File: src/rtl/array_allocator_if.sv
// Handshake and statistics bundle between the array allocator and its alloc/free requesters.
interface array_allocator_if #(parameter int W = 12);
  logic         allocReq;
  logic         allocAck;
  logic [W-1:0] allocArray;
  logic         allocFail;
  logic         freeReq;
  logic [W-1:0] freeArray;
  logic         freeAck;
  logic         freeError;
  logic [W-1:0] inUse;
  logic [W-1:0] allocs;
  logic         full;

  modport master (
    output allocReq, freeReq, freeArray,
    input  allocAck, allocArray, allocFail, freeAck, freeError, inUse, allocs, full
  );

  modport slave (
    input  allocReq, freeReq, freeArray,
    output allocAck, allocArray, allocFail, freeAck, freeError, inUse, allocs, full
  );
endinterface

File: src/rtl/array_allocator.sv
// Heap array-handle allocator: LIFO reuse of freed handles, bump allocation otherwise,
// alloc/free arbitration with toggling priority, and in-use / high-water statistics.
module array_allocator #(
  parameter int MemoryElementWidth = 12,
  parameter int NArrays            = 20
) (
  input  logic             clock,
  input  logic             reset,
  array_allocator_if.slave io
);
  localparam int W  = MemoryElementWidth;
  localparam int IW = $clog2(NArrays);
  localparam int SD = NArrays - 1;
  localparam logic [W-1:0] N_W = W'(NArrays);

  typedef enum logic [1:0] {IDLE, ACK, WAIT} state_e;

  state_e             state_q, state_d;
  logic               prio_alloc_q, prio_alloc_d;
  logic               served_alloc_q, served_alloc_d;
  logic               alloc_ack_q, alloc_ack_d;
  logic               free_ack_q, free_ack_d;
  logic [W-1:0]       alloc_array_q, alloc_array_d;
  logic               alloc_fail_q, alloc_fail_d;
  logic               free_error_q, free_error_d;
  logic [W-1:0]       next_q, next_d;
  logic [W-1:0]       top_q, top_d;
  logic [NArrays-1:0] used_q, used_d;
  logic [W-1:0]       in_use_q, in_use_d;
  logic [W-1:0]       allocs_q, allocs_d;
  logic [W-1:0]       stack_q [SD];
  logic [W-1:0]       stack_d [SD];

  logic               take_alloc;
  logic               free_bad;
  logic               grant_ok;
  logic [W-1:0]       grant_h;
  logic [IW-1:0]      pop_idx;

  assign take_alloc = io.allocReq && (!io.freeReq || prio_alloc_q);
  assign pop_idx    = IW'(top_q - W'(1));
  // Null, never-issued and already-free handles are all rejected without touching state.
  assign free_bad   = (io.freeArray == '0) || (io.freeArray >= next_q) ||
                      !used_q[IW'(io.freeArray)];

  always_comb begin
    state_d        = state_q;
    prio_alloc_d   = prio_alloc_q;
    served_alloc_d = served_alloc_q;
    alloc_ack_d    = alloc_ack_q;
    free_ack_d     = free_ack_q;
    alloc_array_d  = alloc_array_q;
    alloc_fail_d   = alloc_fail_q;
    free_error_d   = free_error_q;
    next_d         = next_q;
    top_d          = top_q;
    used_d         = used_q;
    in_use_d       = in_use_q;
    allocs_d       = allocs_q;
    stack_d        = stack_q;
    grant_ok       = 1'b0;
    grant_h        = '0;
    case (state_q)
      IDLE: begin
        if (take_alloc) begin
          served_alloc_d = 1'b1;
          prio_alloc_d   = 1'b0;
          alloc_ack_d    = 1'b1;
          state_d        = ACK;
          if (top_q != '0) begin
            grant_ok = 1'b1;
            grant_h  = stack_q[pop_idx];
            top_d    = top_q - W'(1);
          end else if (next_q < N_W) begin
            grant_ok = 1'b1;
            grant_h  = next_q;
            next_d   = next_q + W'(1);
          end
          alloc_fail_d  = !grant_ok;
          alloc_array_d = grant_ok ? grant_h : '0;
          if (grant_ok) begin
            used_d[IW'(grant_h)] = 1'b1;
            in_use_d = in_use_q + W'(1);
            if (in_use_d > allocs_q) allocs_d = in_use_d;
          end
        end else if (io.freeReq) begin
          served_alloc_d = 1'b0;
          prio_alloc_d   = 1'b1;
          free_ack_d     = 1'b1;
          free_error_d   = free_bad;
          state_d        = ACK;
          if (!free_bad) begin
            used_d[IW'(io.freeArray)] = 1'b0;
            stack_d[IW'(top_q)]       = io.freeArray;
            top_d    = top_q + W'(1);
            in_use_d = in_use_q - W'(1);
          end
        end
      end
      ACK: state_d = WAIT;
      WAIT: begin
        // Hold ack and results until the served requester lets go.
        if (!(served_alloc_q ? io.allocReq : io.freeReq)) begin
          state_d       = IDLE;
          alloc_ack_d   = 1'b0;
          free_ack_d    = 1'b0;
          alloc_array_d = '0;
          alloc_fail_d  = 1'b0;
          free_error_d  = 1'b0;
        end
      end
      default: state_d = IDLE;
    endcase
  end

  always_ff @(posedge clock) begin
    if (reset) begin
      state_q        <= IDLE;
      prio_alloc_q   <= 1'b1;
      served_alloc_q <= 1'b0;
      alloc_ack_q    <= 1'b0;
      free_ack_q     <= 1'b0;
      alloc_array_q  <= '0;
      alloc_fail_q   <= 1'b0;
      free_error_q   <= 1'b0;
      next_q         <= W'(1);
      top_q          <= '0;
      used_q         <= '0;
      in_use_q       <= '0;
      allocs_q       <= '0;
    end else begin
      state_q        <= state_d;
      prio_alloc_q   <= prio_alloc_d;
      served_alloc_q <= served_alloc_d;
      alloc_ack_q    <= alloc_ack_d;
      free_ack_q     <= free_ack_d;
      alloc_array_q  <= alloc_array_d;
      alloc_fail_q   <= alloc_fail_d;
      free_error_q   <= free_error_d;
      next_q         <= next_d;
      top_q          <= top_d;
      used_q         <= used_d;
      in_use_q       <= in_use_d;
      allocs_q       <= allocs_d;
    end
  end

  // Stack contents are only meaningful below top, so they need no reset.
  always_ff @(posedge clock) begin
    stack_q <= stack_d;
  end

  assign io.allocAck   = alloc_ack_q;
  assign io.allocArray = alloc_array_q;
  assign io.allocFail  = alloc_fail_q;
  assign io.freeAck    = free_ack_q;
  assign io.freeError  = free_error_q;
  assign io.inUse      = in_use_q;
  assign io.allocs     = allocs_q;
  assign io.full       = (top_q == '0) && (next_q == N_W);
endmodule

File: src/flat_wrapper.sv
// flat-port wrapper written by rule: the top's interface ports become plain ports
module array_allocator_flat 
#(
  parameter int MemoryElementWidth = 12,
  parameter int NArrays            = 20
)
  (clock, reset, io_allocReq, io_freeReq, io_freeArray, io_allocAck, io_allocArray, io_allocFail, io_freeAck, io_freeError, io_inUse, io_allocs, io_full);
  array_allocator_if #(.W((12))) io_i ();
  input  logic clock;
  input  logic reset;
  input wire logic [$bits(io_i.allocReq)-1:0] io_allocReq;
  input wire logic [$bits(io_i.freeReq)-1:0] io_freeReq;
  input wire logic [$bits(io_i.freeArray)-1:0] io_freeArray;
  output wire logic [$bits(io_i.allocAck)-1:0] io_allocAck;
  output wire logic [$bits(io_i.allocArray)-1:0] io_allocArray;
  output wire logic [$bits(io_i.allocFail)-1:0] io_allocFail;
  output wire logic [$bits(io_i.freeAck)-1:0] io_freeAck;
  output wire logic [$bits(io_i.freeError)-1:0] io_freeError;
  output wire logic [$bits(io_i.inUse)-1:0] io_inUse;
  output wire logic [$bits(io_i.allocs)-1:0] io_allocs;
  output wire logic [$bits(io_i.full)-1:0] io_full;
  assign io_i.allocReq = io_allocReq;
  assign io_i.freeReq = io_freeReq;
  assign io_i.freeArray = io_freeArray;
  assign io_allocAck = io_i.allocAck;
  assign io_allocArray = io_i.allocArray;
  assign io_allocFail = io_i.allocFail;
  assign io_freeAck = io_i.freeAck;
  assign io_freeError = io_i.freeError;
  assign io_inUse = io_i.inUse;
  assign io_allocs = io_i.allocs;
  assign io_full = io_i.full;
  array_allocator #(.MemoryElementWidth(MemoryElementWidth), .NArrays(NArrays)) u_core (.clock(clock), .reset(reset), .io(io_i));
endmodule
File: config.mk
export PLATFORM = asap7
export DESIGN_NAME = array_allocator_flat
export DESIGN_NICKNAME = d
export VERILOG_FILES = /design/src/rtl/array_allocator_if.sv /design/src/rtl/array_allocator.sv /design/src/flat_wrapper.sv
export SDC_FILE = /design/constraint.sdc
export NUM_CORES = 1
export LEC_CHECK = 0
export ABC_AREA = 1
export BUFFER_PORTS_ARGS = -buffer_cell BUFx4_ASAP7_75t_R
export CAP_MARGIN = 15
export CORE_ASPECT_RATIO = 1.75
export CORE_MARGIN = 1.5
export CORE_UTILIZATION = 40
export CORNER = TC
export CTS_CLUSTER_SIZE = 14
export DETAILED_ROUTE_END_ITERATION = 12
export HOLD_SLACK_MARGIN = 6.0
export PLACE_DENSITY = 0.63
export SYNTH_ARGS = -nofsm -noshare
export SYNTH_HDL_FRONTEND = slang
export SYNTH_SLANG_ARGS = --single-unit
File: constraint.sdc
# times in ps, capacitances in fF
create_clock -name clock -period 400 [get_ports clock]
set_input_delay 0 -clock clock [delete_from_list [all_inputs] [get_ports clock]]
set_output_delay 0 -clock clock [all_outputs]
set_load 0.5 [all_outputs]
==> flow_summary.json, run 1 <==
{
  "final-setup-viol-count": 0,
  "synth_top_cell_by_area": "DFFHQNx1",
  "slew_headroom": 0.468,
  "hp-class": "primary input to flop",
  "vdd.ir_drop.worst_mv": 4.13,
  "min_period_ps": 395,
  "area_fraction_in_and_or_nand_and_nor_cells_after_synthesis": 0.302,
  "tritoncts": "built",
  "first_pass_grt_wire_length_um": 10400,
  "cts_max_level": 1,
  "synth-warning-count": 1,
  "worstSetupEndpointType": "flop",
  "final_max_slew_viol_count": 0,
  "synthAdderAreaFrac": 0.000974,
  "diode_insertion_count_for_antenna_repair": 0,
  "post_route_cells_drive_above_1_share": 0.253,
  "synth_xor_xnor_area_share": 0.0119,
  "routedLengthm2_um": 2180,
  "timing.clock.skew_ps": 13.6,
  "num-fill-cells": 3297,
  "coreArea_um2": 667,
  "outcome": "completed",
  "worstPathCellList": "AND2x2 -> OR3x1 -> OR3x1 -> AOI21x1 -> NOR2x1 -> NAND2x2 -> NOR3x1 -> BUFx6f -> BUFx6f -> BUFx6f -> NAND3x1 -> NAND2x1",
  "avg_cell_area_syn_um2": 0.125,
  "worst_max_slew_pin_slew_ps": 170,
  "synth_top_cell_area_share": 0.342,
  "hold_viol": 0,
  "synth_top_flop_cell": "DFFHQNx1",
  "globalRoute.totalOverflow": 0,
  "maxCapViolations": 0,
  "totalNegativeSetupSlack_ps": 0,
  "timing.fmax_ghz": 2.53,
  "synth_cell_types": 41,
  "synth_area_leaders": "DFFHQNx1 (34%), AO21x1 (9.4%), NAND2x1 (8.6%), NAND3x1 (7.1%), OR3x1 (5.3%)",
  "cts.clk_slew.worst_paths_ps": 15,
  "final_wirelength_um": 7130,
  "die-area_um2": 845,
  "syn-cell-area_um2": 270,
  "dr_wl_m3_um": 4270,
  "count_of_standard_cell_rows": 126,
  "synth_compound_area_frac": 0.256,
  "worst-endpoint-required_ps": 491,
  "post-route-period-util": 0.988,
  "latest_clock_arrival_within_the_worst_skew_pair_ps": 101,
  "start_util": 0.404,
  "area_delta_synth_final_pct": 14.2,
  "powerDensity_nw_per_um2": 9520,
  "max_stage_delay_ps": 61,
  "critical_path.slowest_cell": "DFFHQNx1",
  "pin_count": 57,
  "ys_async_sr_fraction": 0,
  "worstPathArrival_ps": 486,
  "die_x_um": 22.6,
  "clk_path_buf_depth": 3,
  "root_buffer": "BUFx8",
  "finalWorstSetupSlack_ps": 4.66,
  "pin_count_of_the_biggest_net_entering_global_routing": 47,
  "static-leakage-power_nw": 306,
  "cp_max_fo": 18,
  "cts_sinks": 316,
  "place_worst_setup_slack_ps": -24.9,
  "combinational_family_with_the_most_area_after_synthesis": "simple AND/OR/NAND/NOR gates",
  "m4WireLength_um": 441,
  "numPlacedInstances": 2480,
  "layoutNonFillerInstCount": 2617,
  "post_drt_wl_per_cell_um": 2.72,
  "synth_nets": 2171,
  "dpl_hpwl_um": 5090,
  "die_h_um": 37.3,
  "utilization": 0.461,
  "groute.usage.overall": 0.0974,
  "dr.first_iter.drc_count": 345,
  "synth_cells": 2155,
  "detail_route.drc_violations": 0,
  "criticalPathCategory": "flop to flop",
  "numCtsBuffers": 26,
  "via_count": 19800,
  "first_pass_iters": 6,
  "critical-path-top-cell-by-count": "BUFx6f",
  "yosysSeqAreaShare": 0.342,
  "ant_nets": 0,
  "count_of_input_and_output_buffers": 56,
  "first_global_vias": 18100,
  "ys_ff_latch": 316,
  "startpoint_type": "flop",
  "setup_repair_after_global_routing_missed_its_margin": "true",
  "gp_congestion": 0.590,
  "final.hold.worst_slack_ps": 12.1,
  "via_per_inst": 7.55,
  "layout.nets": 2381
}
## state kept, by name, indices dropped and copies added (netlist names), 2 cells and up
register              flops
u_core.stack_q          228
u_core.used_q            20
u_core.io.allocArray     12
u_core.io.allocs         12
u_core.io.inUse          12
u_core.next_q            12
u_core.top_q             12
u_core.state_q            2
## placed cells by master (no fill, tap or decap), types with 12 or more instances in the layout
| cell type | n |
|---|---|
| AND2x2 | 49 |
| AND3x1 | 43 |
| AO21x1 | 289 |
| AOI21x1 | 94 |
| AOI22x1 | 22 |
| BUFx16f | 25 |
| BUFx2 | 75 |
| BUFx3 | 164 |
| BUFx4 | 58 |
| BUFx6f | 40 |
| DFFHQNx1 | 315 |
| INVx1 | 177 |
| INVx2 | 12 |
| NAND2x1 | 263 |
| NAND2x2 | 15 |
| NAND3x1 | 115 |
| NOR2x1 | 105 |
| NOR2x2 | 18 |
| OA21x2 | 25 |
| OA22x2 | 47 |
| OAI21x1 | 119 |
| OAI22x1 | 21 |
| OR3x1 | 162 |
| XOR2x2 | 17 |
## cell families (layout without fill, tap and decap cells)
| logic type | after synthesis | after routing |
|---|---|---|
| flops | 316 | 316 |
| simple gates | 807 | 807 |
| fa+ha+maj | 2 | 2 |
| compound gates | 640 | 640 |
| buf+inv | 370 | 580 |
| xor+xnor | 20 | 20 |
## worst max-delay path: cells and delay by family (launching register included)
family,cells,cell delay [ps]
buf+inv,3,85
simple gates,8,205
compound gates,1,26
flops,1,61
## final timing paths
kind / slack, ps / cells after the start / from / end
setup reg to reg: 5 / 12 / u_core.next_q[10] / u_core.stack_q[178]
hold reg to reg: 51 / 1 / u_core.stack_q[192] / u_core.stack_q[192]
setup / recovery: 5 / 12 / u_core.next_q[10] / u_core.stack_q[178]
hold / removal: 12 / 6 / io_freeArray[11] / u_core.stack_q[35]
## layout make-up
type / instances / area (µm²) / share of cell area
Timing Repair inverter: 1 / 0.0875 / 0.000284
Inverter: 197 / 9.16 / 0.0298
Tap cell: 252 / 7.35 / 0.0239
Timing Repair Buffer: 354 / 35.1 / 0.114
Multi-Input combinational cell: 1469 / 155 / 0.505
Clock buffer: 26 / 7.90 / 0.0257
Clock inverter: 2 / 0.481 / 0.00156
Sequential cell: 316 / 92.2 / 0.299
## routing by layer
metal	share of wire	global-route usage	up-vias
M7	0	0	-
M6	0	0	0
M5	0.034	0.0256	2
M4	0.062	0.0106	108
M3	0.60	0.245	920
M2	0.31	0.180	11100
M1	-	-	7647
## what timing repair did
action	CTS	global route
gates cloned	0	7
hold endpoints to repair	296	31
setup buffers	5	24
pin swaps	3	36
hold buffers	69	5
gates resized for setup	10	61
endpoints found under the setup margin	49	162
## where the power goes
group | switching (mW) | leakage [nW] | total, mW | internal [mW]
logic | 0.646 | 225 | 1.11 | 0.466
clock network | 0.358 | 12.9 | 0.781 | 0.423
registers | 0.0275 | 67.9 | 1.04 | 1.01
## cell usage after synthesis, types with 12 or more instances
cell,n
OA22x2,47
BUFx6f,19
OAI21x1,119
AND2x2,49
AOI21x1,94
NAND2x1,266
XOR2x2,17
NOR2x1,116
NAND2x2,12
OA21x2,25
INVx1,183
AOI22x1,22
NAND3x1,119
BUFx2,123
OR3x1,162
BUFx3,24
AND3x1,44
AO21x1,289
OAI22x1,21
DFFHQNx1,316
## stage by stage
| stage | instance area, µm² | total power [mW] |
|---|---|---|
| floorplan | 270 | 1.82 |
| global placement | 287 | 2.07 |
| detailed placement | 287 | 2.07 |
| CTS | 301 | 2.86 |
| global route | 308 | 3.00 |
| finish | 308 | 2.93 |
Power figures use the tool's default switching activity.
==> inputs of run 2 (changes only) <==
--- a/config.mk
+++ b/config.mk
@@ -19,3 +19,4 @@
 export SYNTH_ARGS = -nofsm -noshare
 export SYNTH_HDL_FRONTEND = slang
 export SYNTH_SLANG_ARGS = --single-unit
+export TNS_END_PERCENT = 20
==> constraint.sdc (replaced) <==
# times in ps, capacitances in fF
create_clock -name clock -period 335 [get_ports clock]
set_input_delay 0 -clock clock [delete_from_list [all_inputs] [get_ports clock]]
set_output_delay 0 -clock clock [all_outputs]
set_load 0.5 [all_outputs]
==> flow_summary.json, run 2 (synthesis results as in run 1) <==
{
  "timing.critical_path.from": "u_core.next_q[11]",
  "gp_congestion": 0.593,
  "clk_path_buf_depth": 3,
  "worstPathCellList": "XNOR2x2 -> OR3x1 -> OR3x1 -> AOI21x1 -> NOR2x1 -> NAND2x2 -> BUFx6f -> NOR3x2 -> BUFx3 -> BUFx12f -> NAND3x1 -> OAI21x1",
  "first_pass_iters": 4,
  "worst_hold_startpoint": "reset",
  "count_of_standard_cell_rows": 126,
  "cts_sinks": 316,
  "vdd.ir_drop.worst_mv": 4.09,
  "startpoint_type": "flop",
  "detail_route.drc_violations": 0,
  "critical_path.n_buffers_inverters": 3,
  "worst_r2r_startpoint": "u_core.next_q[11]",
  "outcome": "complete, but fails checks",
  "via_per_inst": 7.36,
  "final_design_area_no_fill_um2": 327,
  "latest_clock_arrival_within_the_worst_skew_pair_ps": 98,
  "ant_nets": 0,
  "final_cell_mix": "DFFHQNx1 (316), AO21x1 (283), BUFx3 (265)",
  "mostFrequentLayoutCell": "DFFHQNx1",
  "final_max_slew_viol_count": 0,
  "worst-endpoint-required_ps": 423,
  "powerDensity_nw_per_um2": 11200,
  "groute.usage.overall": 0.0994,
  "max_stage_delay_ps": 56,
  "slew_headroom": 0.380,
  "tritoncts": "built",
  "critical_path.slowest_cell": "DFFHQNx1",
  "start_util": 0.404,
  "setup_repair_after_global_routing_missed_its_margin": "true",
  "hold_viol": 19,
  "pin_count": 57,
  "layout_top_registers": "u_core.stack_q (228), u_core.used_q (20)",
  "final_wirelength_um": 7230,
  "cts_max_level": 1,
  "place_worst_setup_slack_ps": -76.2,
  "swShare": 0.347,
  "share_seq_of_total_power": 0.338,
  "post_drt_wl_per_cell_um": 2.62,
  "post-route-period-util": 1.18,
  "cp_max_fo": 9,
  "design_internal_power_mw": 2.38,
  "diode_insertion_count_for_antenna_repair": 0,
  "postPlaceCellArea_um2": 301,
  "criticalPathCategory": "flop to flop",
  "failed_checks": "hold timing, setup timing",
  "static-leakage-power_nw": 345,
  "max_ffs_per_register": 228,
  "routedLengthm2_um": 2200,
  "worstPathArrival_ps": 483,
  "post_route_cells_drive_above_1_share": 0.306,
  "m4WireLength_um": 452,
  "via_count": 20300,
  "min_period_ps": 395,
  "dr.first_iter.drc_count": 393,
  "die_x_um": 22.6,
  "globalRoute.totalOverflow": 0,
  "critical-path-top-cell-by-count": "OR3x1",
  "count_of_input_and_output_buffers": 56,
  "numCtsBuffers": 26,
  "timing.clock.skew_ps": 10.7,
  "p_clk_frac": 0.258,
  "hp-class": "primary input to flop",
  "switchingPower_mw": 1.27,
  "cts.clk_slew.worst_paths_ps": 14,
  "pin_count_of_the_biggest_net_entering_global_routing": 54,
  "cp_top_family": "simple AND/OR/NAND/NOR gates",
  "finalWorstSetupSlack_ps": -59.6,
  "cts.hold.buffers_added": 59,
  "coreArea_um2": 667,
  "worst_max_slew_pin_slew_ps": 198,
  "die_h_um": 37.3,
  "final.hold.worst_slack_ps": -54.3,
  "routed.top_layer": "M5",
  "worstSetupEndpointType": "flop",
  "dr_wl_m3_um": 4290,
  "power.share.combinational": 0.404,
  "layout.nets": 2522,
  "root_buffer": "BUFx8",
  "area_delta_synth_final_pct": 21.1,
  "first_global_vias": 19100,
  "final-setup-viol-count": 296,
  "die-area_um2": 845,
  "first_pass_grt_wire_length_um": 10600,
  "timing.fmax_ghz": 2.53,
  "maxCapViolations": 0,
  "dpl_hpwl_um": 5200,
  "top_register_by_number_of_flip_flops": "u_core.stack_q"
}
-- run 2: through the flow --
step | power, mW | util | instances | hold slack, ps | setup TNS, ps
after floorplan | 2.18 | - | 2155 | 21.8 | -8879
after global placement | 2.57 | 0.451 | 2622 | 46.8 | -10421
after detailed placement | 2.58 | 0.451 | 2622 | 45.9 | -11332
after CTS | 3.61 | 0.479 | 2733 | -56.6 | -9541
after global routing | 3.74 | 0.490 | 2758 | -56.6 | -14252
final | 3.65 | 0.490 | 2758 | -54.3 | -11634
-- run 2: routing by layer --
| metal | vias up | global-route usage |
|---|---|---|
| M6 | 0 | 0 |
| M5 | 0 | 0.0308 |
| M3 | 945 | 0.250 |
| M7 | - | 0 |
| M1 | 7922 | - |
| M4 | 151 | 0.00991 |
| M2 | 11300 | 0.180 |
-- run 2: area by class of cell --
cell class / instances / area [µm²]
inverter: 197 / 9.16
fill: 3324 / 340
timing repair buffer: 493 / 51.6
tap: 252 / 7.35
clock buffer: 27 / 8.22
clock inverter: 1 / 0.102
timing repair inverter: 1 / 0.0583
multi-input combinational: 1471 / 158
sequential: 316 / 92.1
-- run 2: worst paths after layout --
| check | slack [ps] | depth (start not counted) | to |
|---|---|---|---|
| min reg2reg | 51 | 1 | u_core.stack_q[198] |
| min | -54 | 2 | u_core.io.allocs[0] |
| max | -60 | 12 | u_core.stack_q[186] |
| max reg2reg | -60 | 12 | u_core.stack_q[186] |
-- run 2: what timing repair did --
action,in CTS,in global routing
resized for setup,87,86
setup buffers,22,15
setup endpoints to repair,300,298
endpoints found under the hold margin,288,19
cloned,2,11
pin swaps,58,39
-- run 2: power groups by stage --
stage          clock network, mW  registers [mW]  logic [mW]
2_1_floorplan                  0            1.26       0.914
3_3_place_gp                   0            1.26        1.31
3_5_place_dp                   0            1.26        1.31
4_1_cts                    0.948            1.23        1.43
5_1_grt                    0.982            1.23        1.53
6_report                   0.943            1.23        1.48
-- run 2: worst reg2reg max path: cells and delay by family (launching register included) --
family / cells / stage delay, ps
flops: 1 / 56
buf+inv: 3 / 85
compound gates: 2 / 42
xor+xnor: 1 / 38
simple gates: 6 / 165
==> inputs of run 3 (changes only) <==
--- a/config.mk
+++ b/config.mk
@@ -16,6 +16,7 @@
 export DETAILED_ROUTE_END_ITERATION = 12
 export HOLD_SLACK_MARGIN = 6.0
 export PLACE_DENSITY = 0.63
+export SETUP_SLACK_MARGIN = 50.0
 export SYNTH_ARGS = -nofsm -noshare
 export SYNTH_HDL_FRONTEND = slang
 export SYNTH_SLANG_ARGS = --single-unit
==> flow_summary.json, run 3 (synthesis results as in run 1) <==
{
  "outcome": "complete, but fails checks",
  "failed_checks": "hold timing, setup timing",
  "cp_max_fo": 10,
  "clk_path_buf_depth": 3,
  "worstPathArrival_ps": 478,
  "min_period_ps": 390,
  "worst_hold_startpoint": "reset",
  "setup_repair_after_global_routing_missed_its_margin": "true",
  "via_per_inst": 7.39,
  "final.hold.worst_slack_ps": -54.4,
  "latest_clock_arrival_within_the_worst_skew_pair_ps": 98,
  "power_total_mw": 3.62,
  "top_register_by_number_of_flip_flops": "u_core.stack_q",
  "critical-path-top-cell-by-count": "OR3x1",
  "die_h_um": 37.3,
  "final-setup-viol-count": 296,
  "place_worst_setup_slack_ps": -76.2,
  "first_pass_grt_wire_length_um": 10700,
  "powerDensity_nw_per_um2": 11100,
  "mostFrequentLayoutCell": "DFFHQNx1",
  "cts_max_level": 1,
  "first_pass_iters": 4,
  "cts_sinks": 316,
  "routedLengthm2_um": 2200,
  "cts.clk_slew.worst_paths_ps": 14,
  "layoutNonFillerInstCount": 2761,
  "timing.fmax_ghz": 2.56,
  "timing.clock.skew_ps": 10.5,
  "hold_viol": 19,
  "finalWorstSetupSlack_ps": -55.0,
  "post-route-period-util": 1.16,
  "ant_nets": 0,
  "worst_r2r_startpoint": "u_core.next_q[11]",
  "groute.usage.overall": 0.100,
  "dpl_hpwl_um": 5200,
  "totalNegativeSetupSlack_ps": -11293,
  "via_count": 20400,
  "tritoncts": "built",
  "die_x_um": 22.6,
  "coreArea_um2": 667,
  "worst_max_slew_pin_slew_ps": 195,
  "worst-endpoint-required_ps": 423,
  "timing.critical_path.from": "u_core.next_q[11]",
  "hp-class": "primary input to flop",
  "m4WireLength_um": 443,
  "pin_count": 57,
  "root_buffer": "BUFx8",
  "worstSetupEndpointType": "flop",
  "dr_wl_m3_um": 4270,
  "die-area_um2": 845,
  "layout_top_registers": "u_core.stack_q (228), u_core.used_q (20)",
  "max_stage_delay_ps": 56,
  "first_global_vias": 19100,
  "layout.nets": 2525,
  "area_delta_synth_final_pct": 20.7,
  "detail_route.drc_violations": 0,
  "count_of_standard_cell_rows": 126,
  "maxCapViolations": 0,
  "slew_headroom": 0.392,
  "static-leakage-power_nw": 343,
  "diode_insertion_count_for_antenna_repair": 0,
  "critical_path.slowest_cell": "DFFHQNx1",
  "num-fill-cells": 3349,
  "gp_congestion": 0.593,
  "start_util": 0.404,
  "globalRoute.totalOverflow": 0,
  "dr.first_iter.drc_count": 385,
  "startpoint_type": "flop",
  "worstPathCellList": "XNOR2x2 -> OR3x1 -> OR3x1 -> AOI21x1 -> NOR2x1 -> NAND2x2 -> BUFx6f -> NOR3x2 -> BUFx3 -> BUFx12f -> NAND3x1 -> OAI21x1",
  "criticalPathCategory": "flop to flop",
  "cts.hold.buffers_added": 65,
  "final_wirelength_um": 7230,
  "post_drt_wl_per_cell_um": 2.62,
  "max_ffs_per_register": 228,
  "pin_count_of_the_biggest_net_entering_global_routing": 54,
  "count_of_input_and_output_buffers": 56,
  "final_cell_mix": "DFFHQNx1 (316), AO21x1 (288), BUFx3 (268)",
  "numPlacedInstances": 2622,
  "final_max_slew_viol_count": 0,
  "post_route_cells_drive_above_1_share": 0.302,
  "vdd.ir_drop.worst_mv": 4.05,
  "numCtsBuffers": 26
}
## run 3: where the power goes
part           internal, mW  switching [mW]
Sequential             1.20          0.0283
Combinational         0.645           0.805
Clock                 0.521           0.421
Total                  2.37            1.25
## run 3: critical path, delay by kind of cell, from the launching register on
family,cells,cell delay [ps]
flip-flops,1,56
AND/OR/NAND/NOR,6,160
buffers and inverters,3,77
AO/OA/AOI/OAI,2,40
XOR/XNOR,1,38
## run 3: final cells by class
type,count,area (µm²),share of cell area
clock buffer,27,8.22,0.0253
timing repair inverter,1,0.0583,0.000179
inverter,197,9.11,0.0280
timing repair buffer,496,51.2,0.157
multi-input combinational,1471,157,0.483
tap,252,7.35,0.0226
sequential,316,92.1,0.283
clock inverter,1,0.102,0.000314
## run 3: worst paths after layout
| check | slack (ps) | to | depth (start not counted) |
|---|---|---|---|
| setup / recovery | -55 | u_core.stack_q[186] | 12 |
| hold / removal | -54 | u_core.io.allocs[0] | 2 |
| setup reg to reg | -55 | u_core.stack_q[186] | 12 |
| hold reg to reg | 51 | u_core.stack_q[211] | 1 |
## run 3: per-stage QoR
stage	area, µm²	util	hold WS (ps)
6_report	325	0.488	-54.4
3_5_place_dp	301	0.451	45.9
2_1_floorplan	270	-	21.8
5_1_grt	325	0.488	-56.6
4_1_cts	320	0.480	-56.6
3_3_place_gp	301	0.451	46.8
## run 3: metal layers
layer  share of wire  vias up  GRT usage
M7                 0        -          0
M2              0.30    11300      0.182
M1                 -     7933          -
M6                 0        0          0
M3              0.59      969      0.251
M4             0.061      153    0.00987
M5             0.044        0     0.0313
## run 3: what timing repair did
action                                  CTS  global route
hold endpoints to repair                288            19
resized for setup                        92            56
cloned                                    2             9
pin swaps                                60            32
setup buffers                            22            13
endpoints found under the setup margin  304           304
